$ cat src/rtl/fetch_pkg.sv
// Shared types and helpers for the fetch stage: buffer entry layout, FSM
// states and the fetch-address legality check.
package fetch_pkg;
    localparam int XLEN        = 32;
    localparam int INSTR_BYTES = 4;

    typedef struct packed {
        logic [XLEN-1:0] pc;
        logic [XLEN-1:0] instr;
    } fetch_entry_t;

    typedef enum logic {
        RUN   = 1'b0,
        FAULT = 1'b1
    } fetch_state_t;

    // 33-bit compare so a PC near 2^32 cannot wrap into a legal range.
    function automatic logic pc_legal(input logic [XLEN-1:0] pc,
                                      input logic [XLEN:0]   limit);
        return (pc[1:0] == 2'b00) &&
               (({1'b0, pc} + (XLEN+1)'(INSTR_BYTES)) <= limit);
    endfunction
endpackage

$ cat src/rtl/fetch_fifo.sv
// Small registered FIFO holding fetched {pc, instr} entries; flush empties it
// in one edge and overrides any push/pop on that edge.
module fetch_fifo
    import fetch_pkg::*;
#(
    parameter int FIFO_DEPTH = 2
) (
    input  logic                          clk,
    input  logic                          rst_n,
    input  logic                          push_i,
    input  logic                          pop_i,
    input  logic                          flush_i,
    input  fetch_entry_t                  wdata_i,
    output fetch_entry_t                  head_o,
    output logic [$clog2(FIFO_DEPTH):0]   count_o,
    output logic                          full_o,
    output logic                          empty_o
);
    localparam int PW = $clog2(FIFO_DEPTH);
    localparam int CW = PW + 1;

    fetch_entry_t    mem_q [FIFO_DEPTH];
    logic [PW-1:0]   wr_q, wr_d;
    logic [PW-1:0]   rd_q, rd_d;
    logic [CW-1:0]   count_q, count_d;
    logic            do_push, do_pop;

    assign empty_o = (count_q == '0);
    assign full_o  = (count_q == CW'(FIFO_DEPTH));
    assign count_o = count_q;
    assign head_o  = mem_q[rd_q];

    assign do_push = push_i && !flush_i;
    assign do_pop  = pop_i && !flush_i && !empty_o;

    always_comb begin
        wr_d    = wr_q;
        rd_d    = rd_q;
        count_d = count_q;
        if (flush_i) begin
            wr_d    = '0;
            rd_d    = '0;
            count_d = '0;
        end else begin
            if (do_push) wr_d = wr_q + 1'b1;
            if (do_pop)  rd_d = rd_q + 1'b1;
            count_d = count_q + CW'(do_push) - CW'(do_pop);
        end
    end

    always_ff @(posedge clk or negedge rst_n) begin
        if (!rst_n) begin
            wr_q    <= '0;
            rd_q    <= '0;
            count_q <= '0;
        end else begin
            wr_q    <= wr_d;
            rd_q    <= rd_d;
            count_q <= count_d;
        end
    end

    // Storage needs no reset: it is only observed while count is non-zero.
    always_ff @(posedge clk) begin
        if (do_push) mem_q[wr_q] <= wdata_i;
    end
endmodule

$ cat src/rtl/fetch_unit.sv
// PC generation and fetch stage: drives instr_mem, buffers {pc, instr} for
// decode, handles redirects and faults on illegal fetch addresses.
module fetch_unit
    import fetch_pkg::*;
#(
    parameter logic [31:0] RESET_PC   = 32'h0000_0000,
    parameter int          IMEM_BYTES = 28,
    parameter int          FIFO_DEPTH = 2
) (
    input  logic        clk,
    input  logic        rst_n,
    input  logic        fetch_en,
    output logic [31:0] imem_addr,
    input  logic [31:0] imem_instr,
    input  logic        redirect_valid,
    input  logic [31:0] redirect_pc,
    output logic        dec_valid,
    input  logic        dec_ready,
    output logic [31:0] dec_pc,
    output logic [31:0] dec_instr,
    output logic        fetch_fault
);
    localparam logic [XLEN:0] LIMIT = (XLEN+1)'(IMEM_BYTES);

    fetch_state_t                state_q, state_d;
    logic [XLEN-1:0]             pc_q, pc_d;
    logic                        push, pop;
    fetch_entry_t                head, wentry;
    logic [$clog2(FIFO_DEPTH):0] count;
    logic                        full, empty;

    assign imem_addr   = pc_q;
    assign fetch_fault = (state_q == FAULT);
    assign dec_valid   = (count != '0);
    assign dec_pc      = empty ? '0 : head.pc;
    assign dec_instr   = empty ? '0 : head.instr;
    assign pop         = dec_valid && dec_ready;
    assign wentry      = '{pc: pc_q, instr: imem_instr};

    always_comb begin
        state_d = state_q;
        pc_d    = pc_q;
        push    = 1'b0;
        if (redirect_valid) begin
            pc_d    = redirect_pc;
            state_d = pc_legal(redirect_pc, LIMIT) ? RUN : FAULT;
        end else begin
            unique case (state_q)
                RUN: begin
                    if (!pc_legal(pc_q, LIMIT)) begin
                        state_d = FAULT;
                    end else if (fetch_en && (!full || pop)) begin
                        push = 1'b1;
                        pc_d = pc_q + XLEN'(INSTR_BYTES);
                    end
                end
                FAULT: ;
                default: state_d = RUN;
            endcase
        end
    end

    always_ff @(posedge clk or negedge rst_n) begin
        if (!rst_n) begin
            state_q <= RUN;
            pc_q    <= RESET_PC;
        end else begin
            state_q <= state_d;
            pc_q    <= pc_d;
        end
    end

    fetch_fifo #(.FIFO_DEPTH(FIFO_DEPTH)) u_fifo (
        .clk     (clk),
        .rst_n   (rst_n),
        .push_i  (push),
        .pop_i   (pop),
        .flush_i (redirect_valid),
        .wdata_i (wentry),
        .head_o  (head),
        .count_o (count),
        .full_o  (full),
        .empty_o (empty)
    );
endmodule

$ cat config.mk
export PLATFORM = asap7
export DESIGN_NAME = fetch_unit
export DESIGN_NICKNAME = d
export VERILOG_FILES = /design/src/rtl/fetch_pkg.sv /design/src/rtl/fetch_fifo.sv /design/src/rtl/fetch_unit.sv
export SDC_FILE = /design/constraint.sdc
export NUM_CORES = 1
export LEC_CHECK = 0
export BUFFER_PORTS_ARGS = -buffer_cell BUFx2_ASAP7_75t_R
export CAP_MARGIN = 20
export CORE_ASPECT_RATIO = 0.6
export CORE_MARGIN = 1
export CORE_UTILIZATION = 35
export CORNER = TC
export DETAILED_ROUTE_END_ITERATION = 7
export PLACE_DENSITY = 0.53
export SLEW_MARGIN = 15
export SYNTH_ARGS = -nofsm -noshare
export SYNTH_HDL_FRONTEND = slang
export SYNTH_SLANG_ARGS = --single-unit
$ cat constraint.sdc
# times in ps, capacitances in fF
create_clock -name clk -period 669 [get_ports clk]
set_input_delay 33.45 -clock clk [delete_from_list [all_inputs] [get_ports clk]]
set_output_delay 33.45 -clock clk [all_outputs]
set_load 10 [all_outputs]
* Yosys cells after proc, flatten, opt, wreduce, memory -nomap -nowiden
Memory sizes are Yosys's and may differ from the RTL's.
Cells that the tools add are included.
** Word-level totals
- Register bits :: 37
- Bits in writable memories :: 128
- Bits of input ports :: 69
- Word-level logic and storage cells :: 58
- Memories kept :: 1
** Memory list
- u_fifo.mem_q :: words 2, bits a word 64, read ports 1, clocked after Yosys merged registers in 0, write ports 1, RTL line fetch_fifo.sv:22 : fetch_entry_t mem_q [FIFO_DEPTH];
** Cells by class
- Add/subtract/negate cells :: 7
- Magnitude comparators :: 2
- Eq/ne operators :: 2
- Multiplexer cells :: 21
- Reductions and logical operators :: 20
** Operators with widths (count)
- $mux W32 :: 6
- $add A32 B3 Y33 const B :: 2
- $le A33 B5 Y1 const B :: 2
- $add A32 B3 Y32 const B :: 1
- $mux W1 :: 14
- $reduce_bool A2 Y1 :: 5
- $logic_and A1 B1 Y1 :: 7
- $logic_not A2 Y1 :: 3
- $logic_not A1 Y1 :: 3
- $reduce_and A3 Y1 :: 1
- $add A1 B1 Y1 const B :: 2
- $add A2 B1 Y2 :: 1
- $eq A2 B2 Y1 const B :: 1
- $mux W2 :: 1
- $ne A2 B2 Y1 const B :: 1
- $sub A2 B1 Y2 :: 1
- $logic_or A1 B1 Y1 :: 1

* Logic depth before layout (Yosys ltp)
Gate-level depths: netlist of run 1.
- Word-level depth :: 12
- Depth in mapped cells :: 12
- Gate-level depth less buffers :: 8

* By module
A second synthesis of run 1 with hierarchy kept.
** Second synthesis, totals
- Cells, all modules :: 1009
- Area, all modules :: 127.138 um^2
** Modules (own cells, without submodules)
- fetch_fifo :: instances 1, cells an instance 649, area an instance 84.608 um^2, seq. area each 38.841 um^2
- fetch_unit :: instances 1, cells an instance 360, area an instance 42.530 um^2, seq. area each 12.510 um^2

* Worst setup path before layout of run 1
No wires, ideal clock.
- Kind :: register to register
- Start :: register pc_q[3], in the netlist imem_addr[3]
- End :: memory u_fifo.mem_q[0][10] (netlist name)
- Library setup time :: 20.8 ps
- Arrival :: 438.6 ps
- Required time :: 648.2 ps
- Path slack :: 209.6 ps
- Cell stages (with the launch flop) :: 12
- Clock period less this slack :: 459.4 ps
- Cells stage by stage :: DFFASRHQNx1 > OR5x1 > BUFx6f > OR3x1 > XNOR2x2 > AND5x1 > AND5x1 > AND5x2 > BUFx6f > NAND3x2 > BUFx6f > AOI21x1
** Between the ends
- Longest elaborated chain between the ends :: 9
** Ends and longest elaborated chain
- start, declared :: RTL line fetch_unit.sv:26 : logic [XLEN-1:0] pc_q, pc_d;
- start signal, assigned :: RTL line fetch_unit.sv:69 : pc_q <= pc_d;
- $add A32 B3 Y33 :: RTL line fetch_pkg.sv:21 : (({1'b0, pc} + (XLEN+1)'(INSTR_BYTES)) <= limit);
- $le A33 B5 Y1 :: RTL line fetch_pkg.sv:21
- $logic_and A1 B1 Y1 :: RTL line fetch_pkg.sv:20 : return (pc[1:0] == 2'b00) &&
- $mux W1 :: RTL line fetch_unit.sv:50 : if (!pc_legal(pc_q, LIMIT)) begin
- $mux W1 :: RTL line fetch_unit.sv:48 : unique case (state_q)
- $mux W1 :: RTL line fetch_unit.sv:44 : if (redirect_valid) begin
- $logic_and A1 B1 Y1 :: RTL line fetch_fifo.sv:33 : assign do_push = push_i && !flush_i;
- $mux W1 :: RTL line fetch_fifo.sv:65 : if (do_push) mem_q[wr_q] <= wdata_i;
- $mux W1 (not written as such) :: RTL line fetch_fifo.sv:65
- end, declared :: RTL line fetch_fifo.sv:22
No other way between the ends.

* Final worst setup path of run 1
- Start :: register pc_q[3], in the netlist imem_addr[3]
- End :: memory u_fifo.mem_q[0][30] (netlist name)
Same word-level chain as after synthesis.

==> summary.md, run 1 <==
| Metric | Value |
|---|---|
| Status | `completed` |
| Seq pwr share | `0.403` |
| Clock share of power | `0.489` |
| CP required | `735 ps` |
| Routed M2 length | `1270 um` |
| Peak supply drop | `0.00183 V` |
| Fillers | `1720` |
| Hold Path Class | `in2async` |
| DIE AREA | `424 sq um` |
| Top sig layer | `M5` |
| Synth-to-layout area growth | `21.5%` |
| # rows | `52` |
| Worst-path clk slew | `15 ps` |
| Avg Cell Area, Syn | `0.132 sq um` |
| Largest net degree at the start of global routing | `73` |
| Worst-skew pair later-pin latency | `80 ps` |
| Dpl cells | `1155` |
| Setup Fix Bufs, Post-CTS | `0` |
| Crit share post-route | `0.871` |
| Slew at the pin closest to its max-slew limit | `238 ps` |
| Crit path max fanout | `59` |
| # diodes | `0` |
| Clock buffer depth | `2` |
| Multi-input combinational cell area | `56.4 sq um` |
| Psw | `0.000189 W` |
| Most frequent cells in the layout | `BUFx2, INVx1, DFFHQNx1` |
| Pre-Repair DR Iteration Count | `4` |
| Hpwl dp | `1880 um` |
| Top FF cell, synth | `DFFHQNx1` |
| Total power | `0.000727 W` |
| First-pass GRT wire length | `4300 um` |
| Reg2Reg Launch Point | `imem_addr[3]$_DFFE_PN0P_` |
| Pwr dens | `4980 nW/um^2` |
| WP data arrival | `649 ps` |
| RR Endpoint | `u_fifo.mem_q[0][30]$_DFFE_PP_` |
| Fmax | `1720 MHz` |
| Clock sinks | `165` |
| Logic pwr share | `0.107` |
| Slew margin rel. | `0.255` |
| Initial DRC count | `220` |
| Final Skew | `8.13 ps` |
| Unrepaired setup endpoints after global routing | `no` |
| CTS H-tree lvls | `4` |
| Die height | `16.4 um` |
| # setup viols final | `0` |
| WL/cell | `2.18 um` |
| Post-synth ARST share | `0.224` |
| Via/cell ratio | `7.00` |
| Max Cap Viol | `0` |
| PortBufs | `166` |
| Reg2Reg Setup Slack | `86 ps` |
| Switching Share | `0.259` |
| Pint | `0.000538 W` |
| Synth unique cells | `34` |
| Root Driver | `BUFx8` |
| Hold-fix buffers at CTS | `93` |
| Post-cts gate resize count | `0` |
| Worst setup path class | `reg2reg` |
| Worst setup margin | `86.3 ps` |
| Crit end category | `flip-flop` |
| DRT antenna net count | `0` |
| Most common cell after layout, fill and taps aside | `BUFx2` |
| Number of global-route vias before repair | `8149` |
| Wire length on M3 | `1210 um` |
| DRC | `0` |
| Fraction of layout cells with a size suffix above 1 | `0.366` |
| Final min period | `583 ps` |
| Initial Util | `0.359` |
| Core area | `335 sq um` |
| Worst Setup SP | `imem_addr[3]$_DFFE_PN0P_` |
| R2R depth | `9` |
| GP Congestion | `0.548` |
| Total global-route track usage | `0.0803` |
| Post-Syn Area | `120 sq um` |
| Layout Cells excl Fill | `1280` |
| Post-place setup slack | `108 ps` |
| Wirelength, routed | `2790 um` |
| Leak Pwr | `134 nW` |
| Setup Total Neg Slack | `0 ps` |
| Sequential fraction of the synthesis area | `0.427` |
| Die width | `25.9 um` |
| Post-layout nets | `1232` |
| Yosys Warn Count | `1` |
| Count of final hold-check violations | `0` |
| Vias post-DR | `8958` |
| GRT overflow | `0` |
| Clock tree from TritonCTS | `built` |
| Seq. cell area | `51.4 sq um` |
| M4 Routed Length | `195 um` |
| Final slew viol count | `0` |
| I/O pin count | `167` |
| Setup crit start kind | `flip-flop` |
| FF+latch count, synth | `165` |
| Mapped Cells | `913` |
| CTS buffer count | `17` |
-- through the flow --
step	hold slack (ps)	cell area (sq um)	util
6_report	2.59	146	0.436
3_5_place_dp	53.2	131	0.392
4_1_cts	0.261	146	0.436
3_3_place_gp	52.9	131	0.392
2_1_floorplan	12.3	122	-
5_1_grt	1.78	146	0.436
-- state kept, by name, indices dropped and copies added, names as in the netlist --
register,cells
u_fifo.mem_q,128
fetch_fault,1
u_fifo.count_o,2
u_fifo.wr_q,1
u_fifo.rd_q,1
imem_addr,32
-- metal layers --
metal	global-route usage	vias up
M1	-	3545
M2	0.199	4856
M3	0.143	432
M4	0.0259	125
M5	0.0265	0
M6	0	0
M7	0	-
-- kinds of logic (layout without fill, tap and decap cells) --
| logic type | Yosys count | in the layout | share of synthesized area |
|---|---|---|---|
| XOR/XNOR | 13 | 13 | 0.0173 |
| buffers and inverters | 210 | 437 | 0.104 |
| AO/OA/AOI/OAI | 201 | 201 | 0.189 |
| AND/OR/NAND/NOR | 323 | 323 | 0.262 |
| flip-flops | 165 | 165 | 0.427 |
| other | 1 | 37 | 0.000364 |
-- cells in the mapped netlist (all sizes together) (2+ instances only) --
cell type | number | area share
AO31 | 3 | 0.0058
DFFASRHQN | 37 | 0.12
NOR3 | 3 | 0.0040
INV | 136 | 0.049
OR5 | 7 | 0.0068
AND4 | 81 | 0.069
OAI21 | 5 | 0.0048
BUF | 74 | 0.054
AOI21 | 72 | 0.070
OR2 | 9 | 0.0065
OA211 | 68 | 0.066
AO21 | 40 | 0.029
AND2 | 12 | 0.0087
AND5 | 9 | 0.010
NOR2 | 92 | 0.072
AND3 | 5 | 0.0036
DFFHQN | 128 | 0.31
OR4 | 16 | 0.014
OR3 | 15 | 0.011
NAND2 | 72 | 0.052
NAND3 | 2 | 0.0048
XNOR2 | 13 | 0.017
OA21 | 9 | 0.0076
-- how the worst max path moves through the flow --
stage / to / slack [ps] / cells past startpoint
2_1_floorplan: u_fifo.mem_q[0][10]$_DFFE_PP_ / 210 / 11
3_3_place_gp: u_fifo.mem_q[1][15]$_DFFE_PP_ / 112 / 8
3_5_place_dp: u_fifo.mem_q[0][24]$_DFFE_PP_ / 108 / 8
4_1_cts: u_fifo.mem_q[0][17]$_DFFE_PP_ / 100 / 8
5_1_grt: u_fifo.mem_q[0][17]$_DFFE_PP_ / 78 / 8
6_report: u_fifo.mem_q[0][30]$_DFFE_PP_ / 86 / 9
-- cell type report --
type	count	area share
Clock buffer	25	0.0477
Clock inverter	7	0.00579
Inverter	136	0.0407
Multi-Input combinational cell	537	0.386
Sequential cell	165	0.352
Tap cell	104	0.0208
Tie cell	37	0.0111
Timing Repair Buffer	269	0.136
-- power groups by stage --
| stage | Combinational, W | Clock [W] | Sequential, W |
|---|---|---|---|
| floorplan | 0.0000547 | 0 | 0.000295 |
| global placement | 0.0000691 | 0 | 0.000300 |
| detailed placement | 0.0000691 | 0 | 0.000300 |
| CTS | 0.0000782 | 0.000361 | 0.000293 |
| global route | 0.0000811 | 0.000371 | 0.000293 |
| finish | 0.0000782 | 0.000356 | 0.000293 |
-- worst max-delay path: stages (launching register included) --
cell	delay (ps)
DFFASRHQNx1	82
OR5x1	87
OR3x1	56
XNOR2x2	35
AND5x1	36
AND5x1	45
AND5x2	73
BUFx6f	43
AND4x1	54
AOI21x1	11
(Power assumes the default switching activity.)
==> run 2, diff against run 1 <==
REMOVE_ABC_BUFFERS = 1   (was default)
SKIP_LAST_GASP = 1   (was default)
==> summary.md, run 2 (same netlist as run 1, synthesis figures left out) <==
| Metric | Value |
|---|---|
| Leak Pwr | `136 nW` |
| Synth-to-layout area growth | `22.3%` |
| Pwr dens | `4970 nW/um^2` |
| Worst-path clk slew | `14 ps` |
| Crit end category | `flip-flop` |
| Psw | `0.000199 W` |
| Unrepaired setup endpoints after global routing | `no` |
| Via/cell ratio | `6.94` |
| Vias post-DR | `8844` |
| Post-layout nets | `1226` |
| Clock tree from TritonCTS | `built` |
| Most frequent cells in the layout | `BUFx2, INVx1, DFFHQNx1` |
| Slew margin rel. | `0.286` |
| Count of final hold-check violations | `0` |
| Clock buffer depth | `2` |
| Slew at the pin closest to its max-slew limit | `229 ps` |
| Pre-Repair DR Iteration Count | `5` |
| Final min period | `581 ps` |
| Crit share post-route | `0.868` |
| Fraction of layout cells with a size suffix above 1 | `0.363` |
| Status | `completed` |
| I/O pin count | `167` |
| Clock share of power | `0.493` |
| Fillers | `1694` |
| # rows | `52` |
| Worst setup path class | `reg2reg` |
| Core area | `335 sq um` |
| Switching Share | `0.272` |
| First-pass GRT wire length | `4240 um` |
| Most common cell after layout, fill and taps aside | `BUFx2` |
| DRT antenna net count | `0` |
| # diodes | `0` |
| Pint | `0.000532 W` |
| Initial DRC count | `216` |
| CTS H-tree lvls | `4` |
| CTS buffer count | `17` |
| DIE AREA | `424 sq um` |
| Max Cap Viol | `0` |
| Peak supply drop | `0.00229 V` |
| Largest net degree at the start of global routing | `131` |
| CP required | `734 ps` |
| Root Driver | `BUFx8` |
| Biggest register | `u_fifo.mem_q` |
| Total global-route track usage | `0.0788` |
| Worst-skew pair later-pin latency | `81 ps` |
| Clock sinks | `165` |
| DRC | `0` |
| Die width | `25.9 um` |
| Hold Path Class | `in2async` |
| Total power | `0.000731 W` |
| Logic pwr share | `0.106` |
| Setup crit start kind | `flip-flop` |
| Max reg flops | `128` |
| WP data arrival | `646 ps` |
| Setup Total Neg Slack | `0 ps` |
| Final Skew | `8.13 ps` |
| Seq pwr share | `0.401` |
| GP Congestion | `0.553` |
| Number of global-route vias before repair | `8105` |
| WL/cell | `2.16 um` |
| Initial Util | `0.359` |
| Wirelength, routed | `2750 um` |
| Hpwl dp | `1840 um` |
| # setup viols final | `0` |
| Fmax | `1720 MHz` |
| Crit path max fanout | `60` |
| GRT overflow | `0` |
| Die height | `16.4 um` |
| Setup Fix Bufs, Post-CTS | `0` |
| Final slew viol count | `0` |
| PortBufs | `166` |
[run 2: metal layers]
| layer | global-route usage | wire length [um] | up-vias |
|---|---|---|---|
| M7 | 0 | 0 | - |
| M5 | 0.0252 | 104 | 0 |
| M2 | 0.199 | 1270 | 4768 |
| M6 | 0 | 0 | 0 |
| M4 | 0.0241 | 185 | 132 |
| M1 | - | - | 3533 |
| M3 | 0.139 | 1190 | 411 |
[run 2: path summary, 6_finish.rpt]
| path | from | to | slack [ps] | cells past startpoint |
|---|---|---|---|---|
| min reg2reg | u_fifo.mem_q[1][7]$_DFFE_PP_ | u_fifo.mem_q[1][7]$_DFFE_PP_ | 53 | 1 |
| min in group clk | imem_instr[31] | u_fifo.mem_q[0][31]$_DFFE_PP_ | 4 | 4 |
| max in group asynchronous | rst_n | imem_addr[5]$_DFFE_PN0P_ | 575 | 4 |
| max reg2reg | imem_addr[9]$_DFFE_PN0P_ | u_fifo.mem_q[0][14]$_DFFE_PP_ | 88 | 9 |
| min | rst_n | imem_addr[18]$_DFFE_PN0P_ | 2 | 3 |
| max | imem_addr[9]$_DFFE_PN0P_ | u_fifo.mem_q[0][14]$_DFFE_PP_ | 88 | 9 |
[run 2: power groups by stage]
stage / Sequential, W / Clock (W) / Combinational (W)
2_1_floorplan: 0.000298 / 0 / 0.0000470
3_3_place_gp: 0.000300 / 0 / 0.0000693
3_5_place_dp: 0.000300 / 0 / 0.0000692
4_1_cts: 0.000293 / 0.000366 / 0.0000777
5_1_grt: 0.000293 / 0.000375 / 0.0000807
6_report: 0.000293 / 0.000360 / 0.0000776
[run 2: stage by stage]
step / hold WS, ps / area (sq um) / instances / setup WS, ps / utilization
2_1_floorplan: 12.3 / 115 / 875 / -97.5 / -
3_3_place_gp: 52.8 / 131 / 1154 / 119 / 0.392
3_5_place_dp: 53.3 / 131 / 1154 / 117 / 0.392
4_1_cts: 0.216 / 146 / 1272 / 104 / 0.436
5_1_grt: 0.665 / 147 / 1274 / 82.3 / 0.439
6_report: 1.98 / 147 / 1274 / 88.0 / 0.439
[run 2: final cells by class]
| cell class | instances | area (sq um) | share of cell area |
|---|---|---|---|
| well taps | 104 | 3.03 | 0.0206 |
| repair buffers | 263 | 20.2 | 0.137 |
| inverters | 136 | 5.95 | 0.0405 |
| tie cells | 37 | 1.62 | 0.0110 |
| multi-input cells | 537 | 56.4 | 0.383 |
| clock buffers | 21 | 6.50 | 0.0442 |
| flip-flops and latches | 165 | 51.4 | 0.349 |
| clock inverters | 11 | 2.01 | 0.0137 |
[run 2: critical path, stage by stage (launching register included)]
cell,delay (ps)
DFFASRHQNx1,79
OR5x1,91
OR3x2,60
OR4x1,47
AOI221x1,19
AND5x1,46
AND5x2,72
BUFx6f,43
AND4x1,53
AOI21x1,11
[run 2: timing repair]
item	4_1_cts	5_1_grt
hold endpoints to repair	115	0
hold buffers	86	0
resized for setup	0	0
==> run 3, diff against run 2 <==
CORE_MARGIN = 1.5   (was 1)
PLACE_DENSITY = default   (was 0.53)
==> summary.md, run 3 (same netlist as run 1, synthesis figures left out) <==
| Metric | Value |
|---|---|
| CTS buffer count | `17` |
| Dpl cells | `1154` |
| Worst path bufs/invs | `1` |
| Via/cell ratio | `7.03` |
| # diodes | `0` |
| Clock buffer depth | `2` |
| Final Skew | `7.31 ps` |
| Max Cap Viol | `0` |
| DIE AREA | `467 sq um` |
| Setup crit start kind | `flip-flop` |
| DRT antenna net count | `0` |
| Clock sinks | `165` |
| Hold-fix buffers at CTS | `89` |
| DRC | `0` |
| Peak supply drop | `0.00261 V` |
| Hold slack | `2.58 ps` |
| Die height | `17.4 um` |
| Leak Pwr | `137 nW` |
| Number of global-route vias before repair | `8192` |
| PortBufs | `166` |
| Pwr dens | `5060 nW/um^2` |
| Hold Path Class | `in2reg` |
| Most frequent cells in the layout | `BUFx2, INVx1, DFFHQNx1` |
| Initial Util | `0.359` |
| WP data arrival | `616 ps` |
| Initial DRC count | `233` |
| Final slew viol count | `0` |
| Most numerous cell on the critical path | `AND5x1` |
| # rows | `52` |
| First-pass GRT wire length | `4370 um` |
| Root Driver | `BUFx8` |
| Hpwl dp | `1930 um` |
| Fmax | `1820 MHz` |
| Slew at the pin closest to its max-slew limit | `236 ps` |
| Vias post-DR | `8983` |
| Max reg flops | `128` |
| Placed cell areas | `131 sq um` |
| GP Congestion | `0.557` |
| Most common cell after layout, fill and taps aside | `BUFx2` |
| Largest net degree at the start of global routing | `131` |
| Worst path max stage delay | `89 ps` |
| Slew margin rel. | `0.263` |
| Total global-route track usage | `0.0729` |
| Count of final hold-check violations | `0` |
| WL/cell | `2.21 um` |
| Crit-path cells | `OR5x1 -> OR3x1 -> XNOR2x2 -> AND5x1 -> AND5x1 -> AND5x2 -> BUFx3 -> AND4x1 -> AOI21x1` |
| Synth-to-layout area growth | `23.6%` |
| Crit end category | `flip-flop` |
| Crit share post-route | `0.821` |
| Post-layout nets | `1229` |
| CP required | `735 ps` |
| Fillers | `1694` |
| Worst-path clk slew | `15 ps` |
| Wirelength, routed | `2830 um` |
| Status | `completed` |
| Layout Cells excl Fill | `1277` |
| Worst-skew pair later-pin latency | `80 ps` |
| Post-cts gate resize count | `0` |
| Unrepaired setup endpoints after global routing | `no` |
| Crit path max fanout | `40` |
| Critical path's top delay family | `simple AND/OR/NAND/NOR gates` |
| Biggest register | `u_fifo.mem_q` |
| # setup viols final | `0` |
| Setup Fix Bufs, Post-CTS | `0` |
| Post-route cell area | `149 sq um` |
| Final min period | `549 ps` |
| Fraction of layout cells with a size suffix above 1 | `0.365` |
| Die width | `26.9 um` |
| Clock tree from TritonCTS | `built` |
| GRT overflow | `0` |
| Pre-Repair DR Iteration Count | `3` |
| Core area | `335 sq um` |
| Critical path's slowest cell | `OR5x1` |
| CTS H-tree lvls | `4` |
| I/O pin count | `167` |
| Worst setup path class | `reg2reg` |
[run 3: changes by cell type in the layout (fill, tap and decap cells not counted), moves of 2 or more]
cell | before | now
CKINVDCx8 | 1 | 3
CKINVDCx6p67 | 1 | 3
BUFx2 | 252 | 255
INVx3 | 2 | 0
[run 3: worst min-delay path, delay by kind of cell]
family | cells | cell delay (ps)
AOI/OAI and AO/OA | 1 | 8
buffers and inverters | 2 | 23
and+or+nand+nor | 1 | 16
[run 3: area by class of cell]
class                           instances  area, sq um  area share
Multi-Input combinational cell        537         56.4       0.379
Sequential cell                       165         51.4       0.345
Timing Repair Buffer                  266         20.4       0.137
Clock buffer                           20         6.62      0.0445
Inverter                              136         5.95      0.0400
Clock inverter                         12         3.34      0.0225
Tap cell                              104         3.03      0.0204
Tie cell                               37         1.62      0.0109
[run 3: path summary, 6_finish.rpt]
check	slack [ps]	start	to	depth (start not counted)
setup reg to reg	120	imem_addr[9]$_DFFE_PN0P_	u_fifo.mem_q[0][12]$_DFFE_PP_	9
hold / removal	3	imem_instr[6]	u_fifo.mem_q[0][6]$_DFFE_PP_	4
max in group asynchronous	572	rst_n	imem_addr[18]$_DFFE_PN0P_	4
min in group asynchronous	6	rst_n	imem_addr[5]$_DFFE_PN0P_	3
setup / recovery	120	imem_addr[9]$_DFFE_PN0P_	u_fifo.mem_q[0][12]$_DFFE_PP_	9
hold reg to reg	53	u_fifo.mem_q[1][29]$_DFFE_PP_	u_fifo.mem_q[1][29]$_DFFE_PP_	1
[run 3: power breakdown]
part           internal (W)  switching [W]  total [W]
registers          0.000282      0.0000104   0.000293
clock network      0.000229       0.000153   0.000382
logic             0.0000307      0.0000471  0.0000779
[run 3: through the flow]
stage	setup TNS (ps)	total power (W)	util	setup slack [ps]
2_1_floorplan	-4525	0.000345	-	-97.5
3_3_place_gp	0	0.000369	0.392	142
3_5_place_dp	0	0.000369	0.392	138
4_1_cts	0	0.000758	0.441	127
5_1_grt	0	0.000770	0.444	103
6_report	0	0.000752	0.444	120
[run 3: routing by layer]
layer	global-route usage	part of all wire	vias up	routed length, um
M3	0.130	0.43	478	1230
M6	0	0	0	0
M1	-	-	3539	-
M2	0.178	0.44	4841	1240
M4	0.0254	0.078	125	220
M7	0	0	-	0
M5	0.0258	0.050	0	140
